The PDK used here is ASAP7 with modified .lib files: the timing, capacitance and power values were changed, while the .lef, .gds and wire RC files are unchanged. All results below are for the modified .lib, and differ from what the original PDK gives.

`src/rtl/hex_display_scan_driver.sv`:
```
// Time-multiplexed 7-segment scan driver: shadowed hex word, per-digit blank/dp,
// leading-zero suppression and anode dead time; all pins driven straight from flops.
module hex_display_scan_driver #(
  parameter int NUM_DIGITS  = 4,
  parameter int SLOT_CYCLES = 50000,
  parameter int DEAD_CYCLES = 2,
  parameter int SEG_ACT_LOW = 1,
  parameter int AN_ACT_LOW  = 1
) (
  input  logic                    clk,
  input  logic                    rst_n,
  input  logic [4*NUM_DIGITS-1:0] value,
  input  logic                    load,
  input  logic [NUM_DIGITS-1:0]   dp_in,
  input  logic [NUM_DIGITS-1:0]   blank_in,
  input  logic                    lzb_en,
  output logic [6:0]              seg,
  output logic                    dp,
  output logic [NUM_DIGITS-1:0]   an,
  output logic                    frame_tick
);

  localparam int CW = (SLOT_CYCLES > 1) ? $clog2(SLOT_CYCLES) : 1;
  localparam int IW = (NUM_DIGITS > 1) ? $clog2(NUM_DIGITS) : 1;
  localparam logic [CW-1:0] SLOT_LAST = CW'(SLOT_CYCLES - 1);
  localparam logic [IW-1:0] IDX_LAST  = IW'(NUM_DIGITS - 1);
  localparam logic [31:0]   DEAD_U    = 32'(DEAD_CYCLES);
  localparam logic          SEG_INV   = (SEG_ACT_LOW != 0);
  localparam logic          AN_INV    = (AN_ACT_LOW != 0);

  logic [CW-1:0]           slot_cnt_q, slot_cnt_d;
  logic [IW-1:0]           idx_q, idx_d;
  logic [4*NUM_DIGITS-1:0] value_sh_q, value_sh_d;
  logic [NUM_DIGITS-1:0]   dp_sh_q, dp_sh_d;
  logic [NUM_DIGITS-1:0]   blank_sh_q, blank_sh_d;
  logic [6:0]              seg_q, seg_d;
  logic                    dp_q, dp_d;
  logic [NUM_DIGITS-1:0]   an_q, an_d;
  logic                    frame_tick_q, frame_tick_d;

  logic                    slot_end;
  logic                    in_dead;
  logic                    lz_run;
  logic [NUM_DIGITS-1:0]   lz_zero;
  logic [3:0]              cur_nib;
  logic                    cur_dp;
  logic                    cur_dark;
  logic [6:0]              seg_log;
  logic                    dp_log;
  logic [NUM_DIGITS-1:0]   an_log;

  function automatic logic [6:0] hex_to_seg(input logic [3:0] h);
    logic [6:0] s;
    case (h)
      4'h0: s = 7'h7E;
      4'h1: s = 7'h30;
      4'h2: s = 7'h6D;
      4'h3: s = 7'h79;
      4'h4: s = 7'h33;
      4'h5: s = 7'h5B;
      4'h6: s = 7'h5F;
      4'h7: s = 7'h70;
      4'h8: s = 7'h7F;
      4'h9: s = 7'h7B;
      4'hA: s = 7'h77;
      4'hB: s = 7'h1F;
      4'hC: s = 7'h4E;
      4'hD: s = 7'h3D;
      4'hE: s = 7'h4F;
      default: s = 7'h47;
    endcase
    return s;
  endfunction

  always_comb begin
    slot_end   = (slot_cnt_q == SLOT_LAST);
    slot_cnt_d = slot_cnt_q + 1'b1;
    idx_d      = idx_q;
    if (slot_end) begin
      slot_cnt_d = '0;
      idx_d      = (idx_q == IDX_LAST) ? '0 : idx_q + 1'b1;
    end
  end

  always_comb begin
    value_sh_d = load ? value    : value_sh_q;
    dp_sh_d    = load ? dp_in    : dp_sh_q;
    blank_sh_d = load ? blank_in : blank_sh_q;
  end

  // lz_zero[i]: shadow digits i..NUM_DIGITS-1 are all zero
  always_comb begin
    lz_zero = '0;
    lz_run  = 1'b1;
    for (int i = NUM_DIGITS - 1; i >= 0; i--) begin
      lz_run     = lz_run & (value_sh_q[4*i +: 4] == 4'h0);
      lz_zero[i] = lz_run;
    end
  end

  always_comb begin
    cur_nib  = '0;
    cur_dp   = 1'b0;
    cur_dark = 1'b0;
    for (int i = 0; i < NUM_DIGITS; i++) begin
      if (idx_q == IW'(i)) begin
        cur_nib  = value_sh_q[4*i +: 4];
        cur_dp   = dp_sh_q[i];
        cur_dark = blank_sh_q[i] | (lzb_en & (i > 0) & lz_zero[i]);
      end
    end
  end

  // Logical (active-high) view first; pin polarity is folded in just before the flops.
  always_comb begin
    in_dead      = (32'(slot_cnt_q) < DEAD_U);
    seg_log      = (in_dead | cur_dark) ? 7'h00 : hex_to_seg(cur_nib);
    dp_log       = ~(in_dead | cur_dark) & cur_dp;
    an_log       = in_dead ? '0 : (NUM_DIGITS'(1) << idx_q);
    seg_d        = seg_log ^ {7{SEG_INV}};
    dp_d         = dp_log ^ SEG_INV;
    an_d         = an_log ^ {NUM_DIGITS{AN_INV}};
    frame_tick_d = slot_end & (idx_q == IDX_LAST);
  end

  always_ff @(posedge clk) begin
    if (!rst_n) begin
      slot_cnt_q   <= '0;
      idx_q        <= '0;
      value_sh_q   <= '0;
      dp_sh_q      <= '0;
      blank_sh_q   <= '0;
      seg_q        <= {7{SEG_INV}};
      dp_q         <= SEG_INV;
      an_q         <= {NUM_DIGITS{AN_INV}};
      frame_tick_q <= 1'b0;
    end else begin
      slot_cnt_q   <= slot_cnt_d;
      idx_q        <= idx_d;
      value_sh_q   <= value_sh_d;
      dp_sh_q      <= dp_sh_d;
      blank_sh_q   <= blank_sh_d;
      seg_q        <= seg_d;
      dp_q         <= dp_d;
      an_q         <= an_d;
      frame_tick_q <= frame_tick_d;
    end
  end

  assign seg        = seg_q;
  assign dp         = dp_q;
  assign an         = an_q;
  assign frame_tick = frame_tick_q;

endmodule

```
`config.mk`:
```
export PLATFORM = asap7
export DESIGN_NAME = hex_display_scan_driver
export DESIGN_NICKNAME = d
export VERILOG_FILES = /design/src/rtl/hex_display_scan_driver.sv
export SDC_FILE = /design/constraint.sdc
export NUM_CORES = 1
export LEC_CHECK = 0
export BUFFER_PORTS_ARGS = -buffer_cell BUFx4_ASAP7_75t_R
export CAP_MARGIN = 40
export CORE_MARGIN = 1.5
export CORE_UTILIZATION = 35
export CORNER = TC
export CTS_CLUSTER_SIZE = 28
export DETAILED_ROUTE_END_ITERATION = 12
export PLACE_DENSITY = 0.65
export SKIP_CTS_REPAIR_TIMING = 1
export SYNTH_ARGS = -nofsm -noshare
export SYNTH_HDL_FRONTEND = slang
export SYNTH_SLANG_ARGS = --single-unit
export TC_NLDM_LIB_FILES = /design/modified/asap7sc7p5t_AO_RVT_TT_nldm_211120.lib /design/modified/asap7sc7p5t_INVBUF_RVT_TT_nldm_220122.lib /design/modified/asap7sc7p5t_OA_RVT_TT_nldm_211120.lib /design/modified/asap7sc7p5t_SIMPLE_RVT_TT_nldm_211120.lib /design/modified/asap7sc7p5t_SEQ_RVT_TT_nldm_220123.lib
export TNS_END_PERCENT = 20
```
`constraint.sdc`:
```
# times in ps, capacitances in fF
create_clock -name clk -period 652 [get_ports clk]
set_input_delay 65.2 -clock clk [delete_from_list [all_inputs] [get_ports clk]]
set_output_delay 65.2 -clock clk [all_outputs]
set_load 5 [all_outputs]
```
`asap7_excerpts/config.mk`:
```
# From asap7/config.mk (excerpt)
# The design's config.mk overrides what is set with ?=.
export DONT_USE_CELLS          = *x1p*_ASAP7* *xp*_ASAP7*
export DONT_USE_CELLS          += SDF* ICG*
export IO_PLACER_H             ?= M4
export IO_PLACER_V             ?= M5
export PLACE_DENSITY ?= 0.60
export MIN_ROUTING_LAYER       ?= M2
export MIN_CLK_ROUTING_LAYER   ?= M4
export MAX_ROUTING_LAYER       ?= M7
```
`asap7_excerpts/tech.lef`:
```
# From asap7/lef/asap7_tech_1x_201209.lef (excerpt)
LAYER M2
  TYPE ROUTING ;
  DIRECTION HORIZONTAL ;
  WIDTH 0.018 ;
  PITCH 0.045 0.036 ;
END M2
LAYER M3
  TYPE ROUTING ;
  DIRECTION VERTICAL ;
  PITCH 0.036 ;
  WIDTH 0.018 ;
END M3
LAYER M4
  TYPE ROUTING ;
  DIRECTION HORIZONTAL ;
  PITCH 0.048 ;
  WIDTH 0.024 ;
END M4
LAYER M5
  TYPE ROUTING ;
  DIRECTION VERTICAL ;
  PITCH 0.048 ;
  WIDTH 0.024 ;
END M5
LAYER M6
  TYPE ROUTING ;
  DIRECTION HORIZONTAL ;
  PITCH 0.064 ;
  WIDTH 0.032 ;
END M6
LAYER M7
  TYPE ROUTING ;
  DIRECTION VERTICAL ;
  PITCH 0.064 ;
  WIDTH 0.032 ;
  TYPE ROUTING ;
  DIRECTION VERTICAL ;
END M7
# From asap7/lef/asap7sc7p5t_28_R_1x_220121a.lef (excerpt)
SITE asap7sc7p5t
  CLASS CORE ;
  SIZE 0.054 BY 0.270 ;
END asap7sc7p5t
```
`asap7_excerpts/setRC.tcl`:
```
# From asap7/setRC.tcl (excerpt)
# kohm/um and fF/um, for estimates until the routed wires are extracted.
set_layer_rc -layer M2 -resistance 4.62311E-02 -capacitance 1.84542E-01
set_layer_rc -layer M3 -resistance 3.63251E-02 -capacitance 1.53955E-01
set_layer_rc -layer M4 -resistance 2.03083E-02 -capacitance 1.89434E-01
set_layer_rc -layer M5 -resistance 1.93005E-02 -capacitance 1.71593E-01
set_layer_rc -layer M6 -resistance 1.18619E-02 -capacitance 1.76146E-01
set_layer_rc -layer M7 -resistance 1.25311E-02 -capacitance 1.47030E-01
set_wire_rc -signal -resistance 3.23151E-02 -capacitance 1.73323E-01
set_wire_rc -clock -resistance 5.13971E-02 -capacitance 1.44549E-01
```
`asap7_excerpts/modified/cells.lib`:
```
/* modified .lib (not the original values) */
/* An excerpt, not the whole library; the values are the modified ones that the flow read. Cells:
   for some kinds of gate, the type with the most total area after synthesis (run 1). Some cells of
   the worst setup path after synthesis (run 1) are included. Delay tables are given for some arcs
   of that path, cut to the rows and columns near its slews and loads. Of an arc's conditions, only
   those that set its delay on the path are kept. Further tables are examples, with their first few
   index points only. Units and nominal conditions, the same in each file, are given once.
   Everything else is left out. */
/* /design/modified/asap7sc7p5t_AO_RVT_TT_nldm_211120.lib (modified) */
library (asap7sc7p5t_AO_RVT_TT_nldm_211120) {
  delay_model : table_lookup;
  capacitive_load_unit (1,ff);
  leakage_power_unit : "1pW";
  time_unit : "1ps";
  voltage_unit : "1V";
  input_threshold_pct_fall : 50;
  input_threshold_pct_rise : 50;
  nom_voltage : 0.7;
  output_threshold_pct_fall : 50;
  output_threshold_pct_rise : 50;
  slew_lower_threshold_pct_fall : 10;
  slew_lower_threshold_pct_rise : 10;
  slew_upper_threshold_pct_fall : 90;
  slew_upper_threshold_pct_rise : 90;
  lu_table_template (delay_template_7x7_x1) {
    variable_1 : input_net_transition;
    variable_2 : total_output_net_capacitance;
  }
  cell (AO211x2_ASAP7_75t_R) {
    area : 0.23328;
    leakage_power () {
      value : 92.0048;
    }
    pin (Y) {
      direction : output;
      function : "(A1 * A2) + (B) + (C)";
      max_capacitance : 92.16;
      timing () {
        related_pin : "A1";
        timing_sense : positive_unate;
        timing_type : combinational;
        cell_rise (delay_template_7x7_x1) {
          index_1 ("5, 10");
          index_2 ("1.44, 2.88");
          values ( \
            "36.0899, 41.2825", \
            "37.9214, 43.1444" \
          );
        }
      }
    }
    pin (A1) {
      direction : input;
      capacitance : 1.3027;
      rise_capacitance : 1.2812;
      fall_capacitance : 1.3027;
    }
    pin (A2) {
      direction : input;
      capacitance : 1.22744;
      rise_capacitance : 1.2165;
      fall_capacitance : 1.22744;
    }
    pin (B) {
      direction : input;
      capacitance : 1.18099;
      rise_capacitance : 1.16127;
      fall_capacitance : 1.18099;
    }
    pin (C) {
      direction : input;
      capacitance : 1.23821;
      rise_capacitance : 1.23821;
      fall_capacitance : 1.23559;
    }
  }
}
/* /design/modified/asap7sc7p5t_INVBUF_RVT_TT_nldm_220122.lib (modified) */
library (asap7sc7p5t_INVBUF_RVT_TT_nldm_211120) {
  lu_table_template (delay_template_7x7_x1) {
    variable_1 : input_net_transition;
    variable_2 : total_output_net_capacitance;
  }
  cell (BUFx2_ASAP7_75t_R) {
    area : 0.0729;
    leakage_power () {
      value : 75.0343;
    }
    pin (Y) {
      direction : output;
      function : "A";
      max_capacitance : 92.16;
    }
    pin (A) {
      direction : input;
      capacitance : 0.523593;
      rise_capacitance : 0.523593;
      fall_capacitance : 0.523545;
    }
  }
  cell (BUFx6f_ASAP7_75t_R) {
    area : 0.1458;
    pin (Y) {
      direction : output;
      function : "A";
      max_capacitance : 184.32;
      timing () {
        related_pin : "A";
        timing_sense : positive_unate;
        timing_type : combinational;
        cell_fall (delay_template_7x7_x1) {
          index_1 ("20, 40");
          index_2 ("5.76, 11.52");
          values ( \
            "23.0093, 26.7018", \
            "29.0103, 32.831" \
          );
        }
      }
    }
    pin (A) {
      direction : input;
      capacitance : 1.17881;
      rise_capacitance : 1.17766;
      fall_capacitance : 1.17881;
    }
  }
  cell (INVx1_ASAP7_75t_R) {
    area : 0.04374;
    leakage_power () {
      value : 36.8343;
    }
    pin (Y) {
      direction : output;
      function : "!A";
      max_capacitance : 46.08;
      timing () {
        related_pin : "A";
        timing_sense : negative_unate;
        timing_type : combinational;
        cell_rise (delay_template_7x7_x1) {
          index_1 ("5, 10, 20");
          index_2 ("0.72, 1.44");
          values ( \
            "9.39372, 13.3841", \
            "11.8311, 15.7976", \
            "15.7668, 20.7653" \
          );
        }
      }
    }
    pin (A) {
      direction : input;
      capacitance : 0.756312;
      rise_capacitance : 0.756312;
      fall_capacitance : 0.755969;
    }
  }
}
/* /design/modified/asap7sc7p5t_OA_RVT_TT_nldm_211120.lib (modified) */
library (asap7sc7p5t_OA_RVT_TT_nldm_211120) {
  lu_table_template (delay_template_7x7_x1) {
    variable_1 : input_net_transition;
    variable_2 : total_output_net_capacitance;
  }
  power_lut_template (power_template_7x7_x1) {
    variable_1 : input_transition_time;
    variable_2 : total_output_net_capacitance;
  }
  cell (OA211x2_ASAP7_75t_R) {
    area : 0.11664;
    leakage_power () {
      value : 58.625;
    }
    pin (Y) {
      direction : output;
      function : "(A1 * B * C) + (A2 * B * C)";
      max_capacitance : 92.16;
      timing () {
        related_pin : "A1";
        timing_sense : positive_unate;
        timing_type : combinational;
        cell_rise (delay_template_7x7_x1) {
          index_1 ("5, 10, 20");
          index_2 ("1.44, 2.88, 5.76");
          values ( \
            "26.8307, 31.1006, 38.2298", \
            "28.2677, 32.5431, 39.6638", \
            "31.4244, 35.6842, 42.7839" \
          );
        }
      }
      internal_power () {
        related_pin : "C";
        when : "(!A1 * A2 * B)";
        rise_power (power_template_7x7_x1) {
          index_1 ("5, 10, 20");
          index_2 ("1.44, 2.88, 5.76");
          values ( \
            "0.0948745, 0.0979909, 0.101973", \
            "0.0938808, 0.0970674, 0.101323", \
            "0.0931731, 0.0961152, 0.100115" \
          );
        }
      }
    }
    pin (A1) {
      direction : input;
      capacitance : 0.546663;
      rise_capacitance : 0.541098;
      fall_capacitance : 0.546663;
    }
    pin (A2) {
      direction : input;
      capacitance : 0.578937;
      rise_capacitance : 0.578649;
      fall_capacitance : 0.578937;
    }
    pin (B) {
      direction : input;
      capacitance : 0.441069;
      rise_capacitance : 0.441069;
      fall_capacitance : 0.434055;
    }
    pin (C) {
      direction : input;
      capacitance : 0.452988;
      rise_capacitance : 0.452988;
      fall_capacitance : 0.443359;
    }
  }
}
/* /design/modified/asap7sc7p5t_SIMPLE_RVT_TT_nldm_211120.lib (modified) */
library (asap7sc7p5t_SIMPLE_RVT_TT_nldm_211120) {
  lu_table_template (delay_template_7x7_x1) {
    variable_1 : input_net_transition;
    variable_2 : total_output_net_capacitance;
  }
  power_lut_template (power_template_7x7_x1) {
    variable_1 : input_transition_time;
    variable_2 : total_output_net_capacitance;
  }
  cell (AND2x4_ASAP7_75t_R) {
    area : 0.1458;
    pin (Y) {
      direction : output;
      function : "(A * B)";
      max_capacitance : 184.32;
      timing () {
        related_pin : "B";
        timing_sense : positive_unate;
        timing_type : combinational;
        cell_rise (delay_template_7x7_x1) {
          index_1 ("10, 20");
          index_2 ("2.88, 5.76, 11.52");
          values ( \
            "29.0576, 34.2131, 43.2583", \
            "33.663, 38.8054, 47.8492" \
          );
        }
      }
    }
    pin (A) {
      direction : input;
      capacitance : 1.00236;
      rise_capacitance : 1.00236;
      fall_capacitance : 0.980137;
    }
    pin (B) {
      direction : input;
      capacitance : 0.966689;
      rise_capacitance : 0.965741;
      fall_capacitance : 0.966689;
    }
  }
  cell (AND3x1_ASAP7_75t_R) {
    area : 0.08748;
    leakage_power () {
      value : 38.2888;
    }
    pin (Y) {
      direction : output;
      function : "(A * B * C)";
      max_capacitance : 46.08;
    }
    pin (A) {
      direction : input;
      capacitance : 0.57796;
      rise_capacitance : 0.57732;
      fall_capacitance : 0.57796;
    }
    pin (B) {
      direction : input;
      capacitance : 0.541955;
      rise_capacitance : 0.541955;
      fall_capacitance : 0.530279;
    }
    pin (C) {
      direction : input;
      capacitance : 0.541244;
      rise_capacitance : 0.541244;
      fall_capacitance : 0.528491;
    }
  }
  cell (MAJx2_ASAP7_75t_R) {
    area : 0.13122;
    leakage_power () {
      value : 116.018;
    }
    pin (Y) {
      direction : output;
      function : "(A * B) + (A * C) + (B * C)";
      max_capacitance : 92.16;
      timing () {
        related_pin : "A";
        timing_sense : positive_unate;
        timing_type : combinational;
        cell_rise (delay_template_7x7_x1) {
          index_1 ("5, 10, 20");
          index_2 ("1.44, 2.88");
          values ( \
            "30.5291, 35.9464", \
            "32.6073, 38.0138", \
            "37.1643, 42.5496" \
          );
        }
      }
    }
    pin (A) {
      direction : input;
      capacitance : 0.65738;
      rise_capacitance : 0.656979;
      fall_capacitance : 0.65738;
    }
    pin (B) {
      direction : input;
      capacitance : 1.24048;
      rise_capacitance : 1.23065;
      fall_capacitance : 1.24048;
    }
    pin (C) {
      direction : input;
      capacitance : 1.05491;
      rise_capacitance : 1.05491;
      fall_capacitance : 1.054;
    }
  }
  cell (NAND2x1_ASAP7_75t_R) {
    area : 0.08748;
    leakage_power () {
      value : 63.8648;
    }
    pin (Y) {
      direction : output;
      function : "(!A) + (!B)";
      max_capacitance : 46.08;
      timing () {
        related_pin : "A";
        timing_sense : negative_unate;
        timing_type : combinational;
        cell_rise (delay_template_7x7_x1) {
          index_1 ("5, 10");
          index_2 ("0.72, 1.44");
          values ( \
            "11.311, 14.542", \
            "13.1808, 16.5179" \
          );
        }
      }
      internal_power () {
        related_pin : "B";
        rise_power (power_template_7x7_x1) {
          index_1 ("5, 10, 20");
          index_2 ("0.72, 1.44");
          values ( \
            "0.195834, 0.203624", \
            "0.18813, 0.194233", \
            "0.180508, 0.185152" \
          );
        }
      }
    }
    pin (A) {
      direction : input;
      capacitance : 1.36645;
      rise_capacitance : 1.36645;
      fall_capacitance : 1.31648;
    }
    pin (B) {
      direction : input;
      capacitance : 1.36666;
      rise_capacitance : 1.3646;
      fall_capacitance : 1.36666;
    }
  }
  cell (NOR2x1_ASAP7_75t_R) {
    area : 0.08748;
    leakage_power () {
      value : 38.5695;
    }
    pin (Y) {
      direction : output;
      function : "(!A * !B)";
      max_capacitance : 46.08;
      timing () {
        related_pin : "A";
        timing_sense : negative_unate;
        timing_type : combinational;
        cell_rise (delay_template_7x7_x1) {
          index_1 ("5, 10");
          index_2 ("0.72, 1.44, 2.88");
          values ( \
            "16.4282, 21.3944, 31.1779", \
            "19.0897, 24.0951, 33.9295" \
          );
        }
      }
    }
    pin (A) {
      direction : input;
      capacitance : 1.06144;
      rise_capacitance : 1.02157;
      fall_capacitance : 1.06144;
    }
    pin (B) {
      direction : input;
      capacitance : 1.07821;
      rise_capacitance : 1.07821;
      fall_capacitance : 1.07559;
    }
  }
  cell (OR3x1_ASAP7_75t_R) {
    area : 0.08748;
    leakage_power () {
      value : 66.187;
    }
    pin (Y) {
      direction : output;
      function : "(A) + (B) + (C)";
      max_capacitance : 46.08;
    }
    pin (A) {
      direction : input;
      capacitance : 0.887263;
      rise_capacitance : 0.887263;
      fall_capacitance : 0.884118;
    }
    pin (B) {
      direction : input;
      capacitance : 0.829593;
      rise_capacitance : 0.812615;
      fall_capacitance : 0.829593;
    }
    pin (C) {
      direction : input;
      capacitance : 0.830022;
      rise_capacitance : 0.81146;
      fall_capacitance : 0.830022;
    }
  }
  cell (OR3x2_ASAP7_75t_R) {
    area : 0.10206;
    pin (Y) {
      direction : output;
      function : "(A) + (B) + (C)";
      max_capacitance : 92.16;
      timing () {
        related_pin : "A";
        timing_sense : positive_unate;
        timing_type : combinational;
        cell_fall (delay_template_7x7_x1) {
          index_1 ("10, 20");
          index_2 ("1.44, 2.88, 5.76");
          values ( \
            "54.021, 60.6565, 71.2522", \
            "58.1739, 64.8027, 75.4053" \
          );
        }
      }
    }
    pin (A) {
      direction : input;
      capacitance : 0.88719;
      rise_capacitance : 0.88719;
      fall_capacitance : 0.886076;
    }
    pin (B) {
      direction : input;
      capacitance : 0.826668;
      rise_capacitance : 0.809612;
      fall_capacitance : 0.826668;
    }
    pin (C) {
      direction : input;
      capacitance : 0.870705;
      rise_capacitance : 0.853343;
      fall_capacitance : 0.870705;
    }
  }
  cell (XOR2x2_ASAP7_75t_R) {
    area : 0.16038;
    leakage_power () {
      value : 165.114;
    }
    pin (Y) {
      direction : output;
      function : "(A * !B) + (!A * B)";
      max_capacitance : 92.16;
      timing () {
        related_pin : "B";
        timing_sense : negative_unate;
        timing_type : combinational;
        when : "A";
        cell_rise (delay_template_7x7_x1) {
          index_1 ("20, 40, 80");
          index_2 ("1.44, 2.88");
          values ( \
            "48.3064, 53.1578", \
            "55.8281, 60.7636", \
            "66.562, 71.4107" \
          );
        }
      }
    }
    pin (A) {
      direction : input;
      capacitance : 1.02213;
      rise_capacitance : 0.931453;
      fall_capacitance : 1.02213;
    }
    pin (B) {
      direction : input;
      capacitance : 1.07895;
      rise_capacitance : 1.07895;
      fall_capacitance : 1.07041;
    }
  }
}
/* /design/modified/asap7sc7p5t_SEQ_RVT_TT_nldm_220123.lib (modified) */
library (asap7sc7p5t_SEQ_RVT_TT_nldm_220123) {
  lu_table_template (delay_template_7x7) {
    variable_1 : input_net_transition;
    variable_2 : total_output_net_capacitance;
  }
  power_lut_template (passive_power_template_7x1) {
    variable_1 : input_transition_time;
  }
  cell (DFFHQNx1_ASAP7_75t_R) {
    area : 0.2916;
    leakage_power () {
      value : 151.626;
    }
    pin (QN) {
      direction : output;
      function : "IQN";
      max_capacitance : 46.08;
      timing () {
        related_pin : "CLK";
        timing_sense : non_unate;
        timing_type : rising_edge;
        cell_fall (delay_template_7x7) {
          index_1 ("5, 10, 20");
          index_2 ("2.88, 5.76, 11.52");
          values ( \
            "54.2293, 65.6615, 84.6426", \
            "55.8285, 67.261, 86.2374", \
            "58.838, 70.2734, 89.2564" \
          );
        }
      }
    }
    pin (CLK) {
      direction : input;
      capacitance : 0.526957;
      rise_capacitance : 0.526658;
      fall_capacitance : 0.526957;
      internal_power () {
        when : "(!D * !QN)";
        fall_power (passive_power_template_7x1) {
          index_1 ("5, 10, 20");
          values ( \
            "0.309872, 0.308019, 0.304833" \
          );
        }
      }
    }
    pin (D) {
      direction : input;
      capacitance : 0.620292;
      rise_capacitance : 0.620292;
      fall_capacitance : 0.616834;
    }
    ff (IQN,IQNN) {
      clocked_on : "CLK";
      next_state : "!D";
    }
  }
}
```
The following results are with the modified .lib, not the original.
======== After elaboration in Yosys (flattened, before gate mapping) ========
Memories as Yosys holds them, arrays and structs flattened.
Index checks and enable logic that the tools add are counted.
cells by class
  $add $sub $neg .......................... 2
  $lt $le $gt $ge ......................... 1
  eq/ne operators ......................... 4
  shifts and indexed selects .............. 1
  mux-type cells .......................... 15
  bitwise logic cells ..................... 16
  reductions and logical operators ........ 5
operators by type and width
  kind                   count
  $mux 4                 5
  $add 16x1->16 const B  1
  $eq 16x16->1 const B   1
  $lt 16x2->1 const B    1
  $logic_not 4->1        3
  $mux 1                 8
  $and 1x1->1            7
  $mux 7                 1
  $not 7->7              1
  $eq 2x2->1 const B     2
  $not 4->4              1
  $or 1x1->1             4
  $shl 1x2->4 const A    1
  $not 1->1              3
  $add 2x1->2 const B    1
  $eq 2x1->1 const B     1
  $logic_not 2->1        1
  $mux 2                 1
  $reduce_or 2->1        1
storage, ports and cells
  register bits ........................... 55
  ROM bits ................................ 112
  logic and storage cells ................. 54
  memories kept ........................... 1
memories
  name              words  width  read ports  clocked after Yosys merged registers in  write ports  RTL line  source
  (name not given)  16     7      1           0                                        0            54        case (h)

======== Depth between registers and ports, before layout ========
Gate-level depths: netlist (run 1).
  depth after elaboration ................. 12
  depth in mapped cells ................... 7

======== Worst setup path before layout (run 1) ========
OpenSTA, ideal clock, no wires.
  path kind ............................... flip-flop to flip-flop
  from .................................... reg slot_cnt_q[1]
  to ...................................... reg slot_cnt_q[15]
  setup time .............................. 18.5 ps
  data arrival time ....................... 399.2 ps
  required time ........................... 633.5 ps
  path slack .............................. 234.3 ps
  cell stages (with the launch flop) ...... 7
  buffers on the path ..................... 1
  path through ............................ DFFHQNx1 > OR4x1 > BUFx6f > OR3x2 > OR5x1 > XOR2x2 > AND2x4
between the ends
  cells in the longest elaborated chain, start to end .. 2
  elaborated cells on any way between the ends .. 3
  classes of those cells .................. 1 x add/sub; 1 x eq/ne; 1 x reduce/logical
ends and longest elaborated chain
  element                                                RTL line  source
  from (decl)                                            31        logic [CW-1:0] slot_cnt_q, slot_cnt_d;
  from (signal assigned)                                 138       slot_cnt_q <= slot_cnt_d;
  branches (longest 2 deep; another with $add 16x1->16)  n/a
Parallel ways; which one is timed is not known.
A chain may end at the register's enable or synchronous reset.

======== Worst setup path after layout (run 1) ========
Same ends and word-level chain as after synthesis.

======== Use of the excerpt's cells after synthesis (run 1) ========
cells by type
  cell              count  area (sq um)
  DFFHQNx1          55     16.038
  OA211x2           33     3.849
  NAND2x1           42     3.674
  AND3x1            22     1.925
  BUFx2             20     1.458
  INVx1             27     1.181
  OR3x1             11     0.962
  AO211x2           4      0.933
  XOR2x2            3      0.481
  NOR2x1            3      0.262
  AND2x4            1      0.146
  BUFx6f            1      0.146
  MAJx2             1      0.131
  OR3x2             1      0.102
  other types (20)  67     7.436
  total             291    38.724

======== Worst setup path after synthesis (run 1), arc by arc ========
OpenSTA, ideal clock, no wires.
start of the path
  path kind ............................... flip-flop to flip-flop
  clock arrival at the launching flip-flop .. 0.0 ps
arcs
  cell      pins       transitions   input transition (ps)  fanout  load (fF)  cell delay (ps)
  DFFHQNx1  CLK -> QN  rise -> fall  0.0                    5       4.38       58.6
  OR4x1     B -> Y     fall -> fall  40.9                   1       1.18       71.9
  BUFx6f    A -> Y     fall -> fall  28.3                   9       7.65       26.7
  OR3x2     A -> Y     fall -> fall  13.6                   6       5.11       70.4
  OR5x1     E -> Y     fall -> fall  43.6                   2       1.60       91.9
  XOR2x2    B -> Y     fall -> rise  36.7                   1       0.97       53.0
  AND2x4    B -> Y     rise -> rise  14.0                   1       0.62       26.9
at the end point
  data arrival time ....................... 399.2 ps
  required time ........................... 633.5 ps
  path slack .............................. 234.3 ps

The following results are with the modified .lib, not the original.
==> flow_metrics.env, run 1 <==
export IMPL_syn_area_sq_um=38.7
export IMPL_clkSlewWorstSetupHoldPaths_ps=49
export IMPL_mostFrequentLayoutCell="DFFHQNx1"
export IMPL_grt_usage_pct=4.65
export IMPL_num_antenna_cells=0
export IMPL_setup_ws_ps=162
export IMPL_grt_pass1_vias=2322
export IMPL_fmax_mhz=2040
export IMPL_place_hpwl_um=518
export IMPL_synth_adder_area_share_pct=0.339
export IMPL_netlist_instances=291
export IMPL_maxCapViolCount=0
export IMPL_drt_wl_total_um=680
export IMPL_synth_xor_area_share_pct=2.07
export IMPL_yosysUniqueCellTypes=34
export IMPL_synth_comb_area_leader="simple AND/OR/NAND/NOR gates"
export IMPL_maxSlewHeadroom_pct=44.9
export IMPL_crit_required_ps=701
export IMPL_yosysTopAreaCell="DFFHQNx1"
export IMPL_cp_max_fo=9
export IMPL_start_util_pct=36.0
export IMPL_design_area_sq_um=44.3
export IMPL_grt_pass1_wl_um=1100
export IMPL_hp_class="in2reg"
export IMPL_final_cell_mix="55 x DFFHQNx1, 42 x NAND2x1, 41 x BUFx4"
export IMPL_synth_top_area_share_pct=41.4
export IMPL_coreArea_sq_um=107
export IMPL_cts_root_buf="BUFx2"
export IMPL_yosysWarningCount=1
export IMPL_m3_length_um=299
export IMPL_drt_m2_wl_um=307
export IMPL_utilization_pct=41.2
export IMPL_tritoncts="built"
export IMPL_ys_ff_latch=55
export IMPL_layout_min_cycle_time_ps=490
export IMPL_netlist_top_cells_area="DFFHQNx1 41%, OA211x2 9.9%, NAND2x1 9.5%"
export IMPL_via_per_inst=6.43
export IMPL_syn_nets=319
export IMPL_yosysSeqAreaShare_pct=41.4
export IMPL_routed_via_count=2546
export IMPL_final_antenna_net_count=0
export IMPL_insertion_delay_ps=60
export IMPL_rows=38
export IMPL_cp_start_kind="register"
export IMPL_vdd_ir_drop_max_mv=1.15
export IMPL_synth_simple_area_share_pct=30.1
export IMPL_finClkSkew_ps=5.38
export IMPL_synth_compound_area_share_pct=18.7
export IMPL_drtIter0Drc=75
export IMPL_tightestPinTransition_ps=176
export IMPL_dpl_cell_area_sq_um=43.6
export IMPL_io_pins=41
export IMPL_fin_crit_sh_pct=75.2
export IMPL_first_pass_iters=3
export IMPL_avgSynthCellArea_sq_um=0.133
export IMPL_worstSetupPathType="reg2reg"
export IMPL_gr_total_overflow=0
export IMPL_highest_layer="M5"
export IMPL_setup_viol_count_final=0
export IMPL_tns_ps=0
export IMPL_fin_nets=347
export IMPL_fillCellCount=556
export IMPL_wl_m4_um=50
export IMPL_pwr_density_cell_nw_per_um2=3120
export IMPL_finalWeightedCongestion=0.519
export IMPL_p_total_w=0.000138
export IMPL_drc_errors=0
export IMPL_die_h_um=13.5
export IMPL_status="completed"
export IMPL_place_ws_ps=167
export IMPL_wl_per_cell_um=1.72
export IMPL_cts_max_path_buffers=2
export IMPL_area_growth_pct=14.4
export IMPL_cts_buffers=5
export IMPL_final_max_slew_viol_count=0
export IMPL_p_leak_nw=22.0
export IMPL_rr_worst_depth=5
export IMPL_die_w_um=13.5
export IMPL_cts_sinks=55
export IMPL_port_buffers=40
export IMPL_cts_max_level=2
export IMPL_hold_violations=0
export IMPL_worstHoldPathCells=2
export IMPL_crit_arrival_ps=539
export IMPL_drive_above_1_share_pct=39.1
export IMPL_endpoint_kind="register"
export IMPL_rsz0062_at_grt="no"
export IMPL_dieArea_sq_um=183
export IMPL_grt_max_degree=49
-- flip-flops by register name, indices dropped and copies added, names as in the netlist --
signal      cells
frame_tick      1
dp              1
dp_sh_q         4
blank_sh_q      4
idx_q           2
an              4
seg             7
value_sh_q     16
slot_cnt_q     16
-- cells by family (layout without fill, tap and decap cells) --
| kind of cell | Yosys count | after routing |
|---|---|---|
| AO/OA/AOI/OAI | 55 | 55 |
| AND/OR/NAND/NOR | 126 | 126 |
| XOR/XNOR | 5 | 5 |
| buffers and inverters | 49 | 78 |
| flip-flops | 55 | 55 |
| adder cells (fa/ha/maj) | 1 | 1 |
-- critical path, cell delays in order (launching register included) --
cell      delay, ps
DFFHQNx1         74
OR4x1           118
OR3x2           110
OR5x1            95
XOR2x2           54
AND2x4           27
-- per-stage QoR --
step / instances / hold WS (ps)
after floorplan: 291 / 73.6
after global placement: 388 / 77.8
after detailed placement: 388 / 78.7
after CTS: 396 / 36.9
after global routing: 396 / 30.8
final: 396 / 38.1
-- synth_stat cells, drive strengths merged --
master,count
OR5,4
XOR2,3
AO221,3
AO211,4
NAND2,42
AO31,1
NAND3,1
AO222,1
AND2,15
OAI21,2
BUF,21
XNOR2,2
AOI22,1
OA21,1
MAJ,1
AND4,9
OA211,33
OR4,7
OR3,12
NOR2,3
AOI211,3
INV,28
AND5,3
OA222,1
DFFHQN,55
OR2,8
AO21,5
AND3,22
-- layout make-up --
class / instances / area (sq um) / share of cell area [%]
Sequential cell: 55 / 16.0 / 36.2
Tap cell: 76 / 2.22 / 5.00
Timing Repair Buffer: 42 / 4.26 / 9.61
Clock buffer: 8 / 0.700 / 1.58
Multi-Input combinational cell: 187 / 19.8 / 44.8
Inverter: 28 / 1.25 / 2.83
-- where the power goes --
group	leakage, nW	switching, W	internal (W)
Clock	0.403	0.0000323	0.0000161
Sequential	8.06	0.00000484	0.0000562
Combinational	13.5	0.0000150	0.0000138
Total	22.0	0.0000521	0.0000861
-- layer usage --
metal,vias to the layer above,global-route usage [%]
M2,1338,11.3
M7,-,0
M1,1077,-
M4,21,1.88
M6,0,0
M5,0,1.59
M3,110,8.15
-- path summary, 6_finish.rpt --
kind / startpoint / slack (ps) / endpoint
worst max-delay path: slot_cnt_q[1] / 162 / slot_cnt_q[15]
worst min-delay path: dp_in[1] / 38 / dp_sh_q[1]
worst max register to register: slot_cnt_q[1] / 162 / slot_cnt_q[15]
worst min register to register: slot_cnt_q[3] / 79 / slot_cnt_q[3]
Power figures use the tool's default switching activity.
==> inputs of run 2 (changes only) <==
PLACE_DENSITY = 0.67   (was 0.65)
clock period = 440 ps   (was 652 ps; I/O delays follow)
The following results are with the modified .lib, not the original.
==> flow_metrics.env, run 2 (synthesis gave the netlist of run 1 again) <==
export IMPL_clkSlewWorstSetupHoldPaths_ps=49
export IMPL_slowest_stage="OR5x1"
export IMPL_cp_max_fo=5
export IMPL_combPwrFrac_pct=20.9
export IMPL_grt_pass1_wl_um=1120
export IMPL_crit_arrival_ps=456
export IMPL_fillCellCount=532
export IMPL_grt_pass1_vias=2486
export IMPL_cp_buffers_inverters=0
export IMPL_die_w_um=13.5
export IMPL_final_antenna_net_count=0
export IMPL_rows=38
export IMPL_seq_power_share_pct=44.3
export IMPL_first_pass_iters=2
export IMPL_power_switching_w=0.0000765
export IMPL_status="completed"
export IMPL_grt_usage_pct=4.59
export IMPL_final_max_slew_viol_count=0
export IMPL_hold_violations=0
export IMPL_start_util_pct=36.0
export IMPL_routed_via_count=2622
export IMPL_setup_ws_ps=31.2
export IMPL_tightestPinTransition_ps=146
export IMPL_maxCapViolCount=0
export IMPL_p_total_w=0.000204
export IMPL_tritoncts="built"
export IMPL_gr_total_overflow=0
export IMPL_io_pins=41
export IMPL_area_growth_pct=15.9
export IMPL_finalWeightedCongestion=0.506
export IMPL_worstSetupPathType="reg2reg"
export IMPL_num_antenna_cells=0
export IMPL_tns_ps=0
export IMPL_critPathMaxStageDelay_ps=88
export IMPL_fmax_mhz=2450
export IMPL_place_ws_ps=38.3
export IMPL_fin_crit_sh_pct=92.9
export IMPL_drt_wl_total_um=682
export IMPL_p_clk_share_pct=34.7
export IMPL_drc_errors=0
export IMPL_p_leak_nw=22.7
export IMPL_coreArea_sq_um=107
export IMPL_pwr_density_cell_nw_per_um2=4550
export IMPL_crit_chain="OR4x1 -> OR3x2 -> OR5x1 -> XOR2x2 -> AND2x4"
export IMPL_grt_max_degree=35
export IMPL_drive_above_1_share_pct=40.2
export IMPL_setup_viol_count_final=0
export IMPL_drtIter0Drc=53
export IMPL_via_per_inst=6.52
export IMPL_mostFrequentLayoutCell="DFFHQNx1"
export IMPL_instances_no_fill=402
export IMPL_vdd_ir_drop_max_mv=1.71
export IMPL_final_cell_mix="55 x DFFHQNx1, 42 x NAND2x1, 41 x BUFx4"
export IMPL_rsz0062_at_grt="no"
export IMPL_cts_max_level=2
export IMPL_cp_top_family="simple AND/OR/NAND/NOR gates"
export IMPL_die_h_um=13.5
export IMPL_finClkSkew_ps=6.19
export IMPL_place_hpwl_um=528
export IMPL_intPower_w=0.000128
export IMPL_cts_root_buf="BUFx2"
export IMPL_hp_class="in2reg"
export IMPL_cts_max_path_buffers=2
export IMPL_utilization_pct=41.8
export IMPL_insertion_delay_ps=58
export IMPL_cts_buffers=5
export IMPL_crit_required_ps=487
export IMPL_dieArea_sq_um=183
export IMPL_wl_per_cell_um=1.70
export IMPL_cts_sinks=55
export IMPL_maxSlewHeadroom_pct=54.2
export IMPL_port_buffers=40
export IMPL_endpoint_kind="register"
export IMPL_dp_cells=394
export IMPL_swShare_pct=37.5
export IMPL_layout_min_cycle_time_ps=409
export IMPL_fin_nets=353
export IMPL_cp_start_kind="register"
run 2: cell types whose count changed in the layout (fill, tap and decap cells not counted):
cell and delta:
BUFx3 +5, BUFx6f +1
run 2: power by group through the flow:
stage | clock (W) | combinational (W) | sequential, W
detailed placement | 0 | 0.0000429 | 0.0000943
floorplan | 0 | 0.0000321 | 0.0000929
finish | 0.0000709 | 0.0000427 | 0.0000905
CTS | 0.0000728 | 0.0000430 | 0.0000906
global route | 0.0000760 | 0.0000448 | 0.0000911
global placement | 0 | 0.0000426 | 0.0000941
run 2: metal layers:
metal / routed length [um] / GRT usage (%) / share of wire (%)
M5: 27 / 1.66 / 4.0
M7: 0 / 0 / 0
M6: 0 / 0 / 0
M2: 293 / 10.4 / 43
M4: 57 / 1.90 / 8.4
M3: 304 / 8.56 / 45
run 2: layout make-up:
cell class | instances | area, sq um | share of cell area [%]
clock buffers | 8 | 0.700 | 1.56
flip-flops and latches | 55 | 16.0 | 35.7
inverters | 28 | 1.25 | 2.79
well taps | 76 | 2.22 | 4.94
repair buffers | 48 | 4.84 | 10.8
multi-input cells | 187 | 19.8 | 44.2
run 2: worst paths after layout:
path	from	endpoint	slack, ps	cells after the start
worst max register to register	slot_cnt_q[4]	slot_cnt_q[15]	31	5
worst max-delay path	slot_cnt_q[4]	slot_cnt_q[15]	31	5
worst min-delay path	value[8]	value_sh_q[8]	18	2
worst min register to register	slot_cnt_q[3]	slot_cnt_q[3]	78	2
run 2: per-stage QoR:
step                hold slack, ps  cell area, sq um
CTS                           16.9              44.9
finish                        18.3              44.9
global placement              78.5              44.2
floorplan                     52.4              38.7
global route                  14.2              44.9
detailed placement            78.5              44.2
==> inputs of run 3 (changes only) <==
CORE_ASPECT_RATIO = 0.8   (was not set)
The following results are with the modified .lib, not the original.
==> flow_metrics.env, run 3 (synthesis gave the netlist of run 1 again) <==
export IMPL_status="completed"
export IMPL_dieArea_sq_um=183
export IMPL_port_buffers=40
export IMPL_final_cell_mix="55 x DFFHQNx1, 46 x BUFx4, 42 x NAND2x1"
export IMPL_worstHoldPathCells=2
export IMPL_worstHoldStart="blank_in[0]"
export IMPL_tightestPinTransition_ps=157
export IMPL_p_leak_nw=22.7
export IMPL_finalWeightedCongestion=0.536
export IMPL_cts_buffers=5
export IMPL_design_area_sq_um=44.6
export IMPL_cts_max_level=2
export IMPL_place_hpwl_um=520
export IMPL_rr_worst_depth=5
export IMPL_fin_nets=352
export IMPL_start_util_pct=36.0
export IMPL_layout_min_cycle_time_ps=411
export IMPL_hold_violations=0
export IMPL_die_h_um=12.4
export IMPL_critPathMaxStageDelay_ps=90
export IMPL_wl_per_cell_um=1.73
export IMPL_io_pins=41
export IMPL_coreArea_sq_um=108
export IMPL_rows=34
export IMPL_dp_cells=385
export IMPL_vdd_ir_drop_max_mv=1.46
export IMPL_cp_max_fo=5
export IMPL_drc_errors=0
export IMPL_r2r_start="slot_cnt_q[6]"
export IMPL_tns_ps=0
export IMPL_drive_above_1_share_pct=40.0
export IMPL_area_growth_pct=15.1
export IMPL_rsz0062_at_grt="no"
export IMPL_fmax_mhz=2430
export IMPL_crit_required_ps=487
export IMPL_first_pass_iters=2
export IMPL_die_w_um=14.8
export IMPL_mostFrequentLayoutCell="DFFHQNx1"
export IMPL_maxCapViolCount=0
export IMPL_instances_no_fill=393
export IMPL_hp_class="in2reg"
export IMPL_cp_top_family="simple AND/OR/NAND/NOR gates"
export IMPL_routed_via_count=2576
export IMPL_grt_max_degree=35
export IMPL_rr_endpoint="slot_cnt_q[15]"
export IMPL_fin_crit_sh_pct=93.4
export IMPL_drt_wl_total_um=679
export IMPL_setup_viol_count_final=0
export IMPL_num_antenna_cells=0
export IMPL_cp_buffers_inverters=0
export IMPL_cts_max_path_buffers=2
export IMPL_r2r_setup_slack_ps=29
export IMPL_grt_usage_pct=4.59
export IMPL_p_total_w=0.000209
export IMPL_hold_end="blank_sh_q[0]"
export IMPL_crit_chain="OR4x1 -> OR3x2 -> OR5x1 -> XOR2x2 -> AND2x4"
export IMPL_tritoncts="built"
export IMPL_dpl_cell_area_sq_um=43.8
export IMPL_endpoint_kind="register"
export IMPL_drtIter0Drc=83
export IMPL_gr_total_overflow=0
export IMPL_cp_start_kind="register"
export IMPL_worstSetupPathType="reg2reg"
export IMPL_insertion_delay_ps=59
export IMPL_via_per_inst=6.55
export IMPL_final_antenna_net_count=0
export IMPL_crit_arrival_ps=458
export IMPL_grt_pass1_vias=2340
export IMPL_final_max_slew_viol_count=0
export IMPL_slowest_stage="OR5x1"
export IMPL_pwr_density_cell_nw_per_um2=4690
export IMPL_finClkSkew_ps=4.54
export IMPL_maxSlewHeadroom_pct=51.0
export IMPL_clkSlewWorstSetupHoldPaths_ps=32
export IMPL_cts_root_buf="BUFx4"
export IMPL_cts_sinks=55
export IMPL_grt_pass1_wl_um=1100
## run 3: cell types whose count changed in the layout (fill, tap and decap cells not counted)
cell    delta
BUFx4      +5
BUFx4f     -2
INVx4      +1
INVx2      +1
BUFx2      -5
BUFx6f     -1
## run 3: per-layer routing
| layer | vias to the layer above | routed length [um] | global-route usage, % |
|---|---|---|---|
| M7 | - | 0 | 0 |
| M6 | 0 | 0 | 0 |
| M5 | 0 | 20 | 1.28 |
| M4 | 18 | 59 | 2.14 |
| M3 | 102 | 275 | 7.45 |
| M2 | 1369 | 324 | 11.8 |
| M1 | 1087 | - | - |
## run 3: through the flow
step / setup slack [ps] / hold slack [ps] / utilization, %
after floorplan: 22.3 / 52.4 / -
after global placement: 38.8 / 78.5 / 40.7
after detailed placement: 32.9 / 78.4 / 40.7
after CTS: 31.6 / 20.7 / 41.4
after global routing: 22.1 / 18.2 / 41.4
final: 29.1 / 21.3 / 41.4
## run 3: worst max path at each step
stage                        startpoint              to  slack [ps]  cells after the start
after floorplan           slot_cnt_q[1]  slot_cnt_q[15]          22                      6
after global placement    slot_cnt_q[6]  slot_cnt_q[15]          39                      5
after detailed placement  slot_cnt_q[6]  slot_cnt_q[15]          33                      5
after CTS                 slot_cnt_q[6]  slot_cnt_q[15]          32                      5
after global routing      slot_cnt_q[6]  slot_cnt_q[15]          22                      5
final                     slot_cnt_q[6]  slot_cnt_q[15]          29                      5
## run 3: cell type report
type / count / area (sq um)
clock inverter: 2 / 0.146
sequential: 55 / 16.0
fill: 556 / 63.0
multi-input combinational: 187 / 19.8
tap: 68 / 1.98
timing repair buffer: 47 / 4.69
inverter: 28 / 1.25
clock buffer: 6 / 0.612
## run 3: power by group
| part | leakage [nW] | switching, W | total (W) | internal [W] |
|---|---|---|---|---|
| registers | 8.06 | 0.00000726 | 0.0000907 | 0.0000835 |
| clock network | 0.504 | 0.0000499 | 0.0000760 | 0.0000262 |
| logic | 14.1 | 0.0000221 | 0.0000425 | 0.0000204 |
| total | 22.7 | 0.0000792 | 0.000209 | 0.000130 |
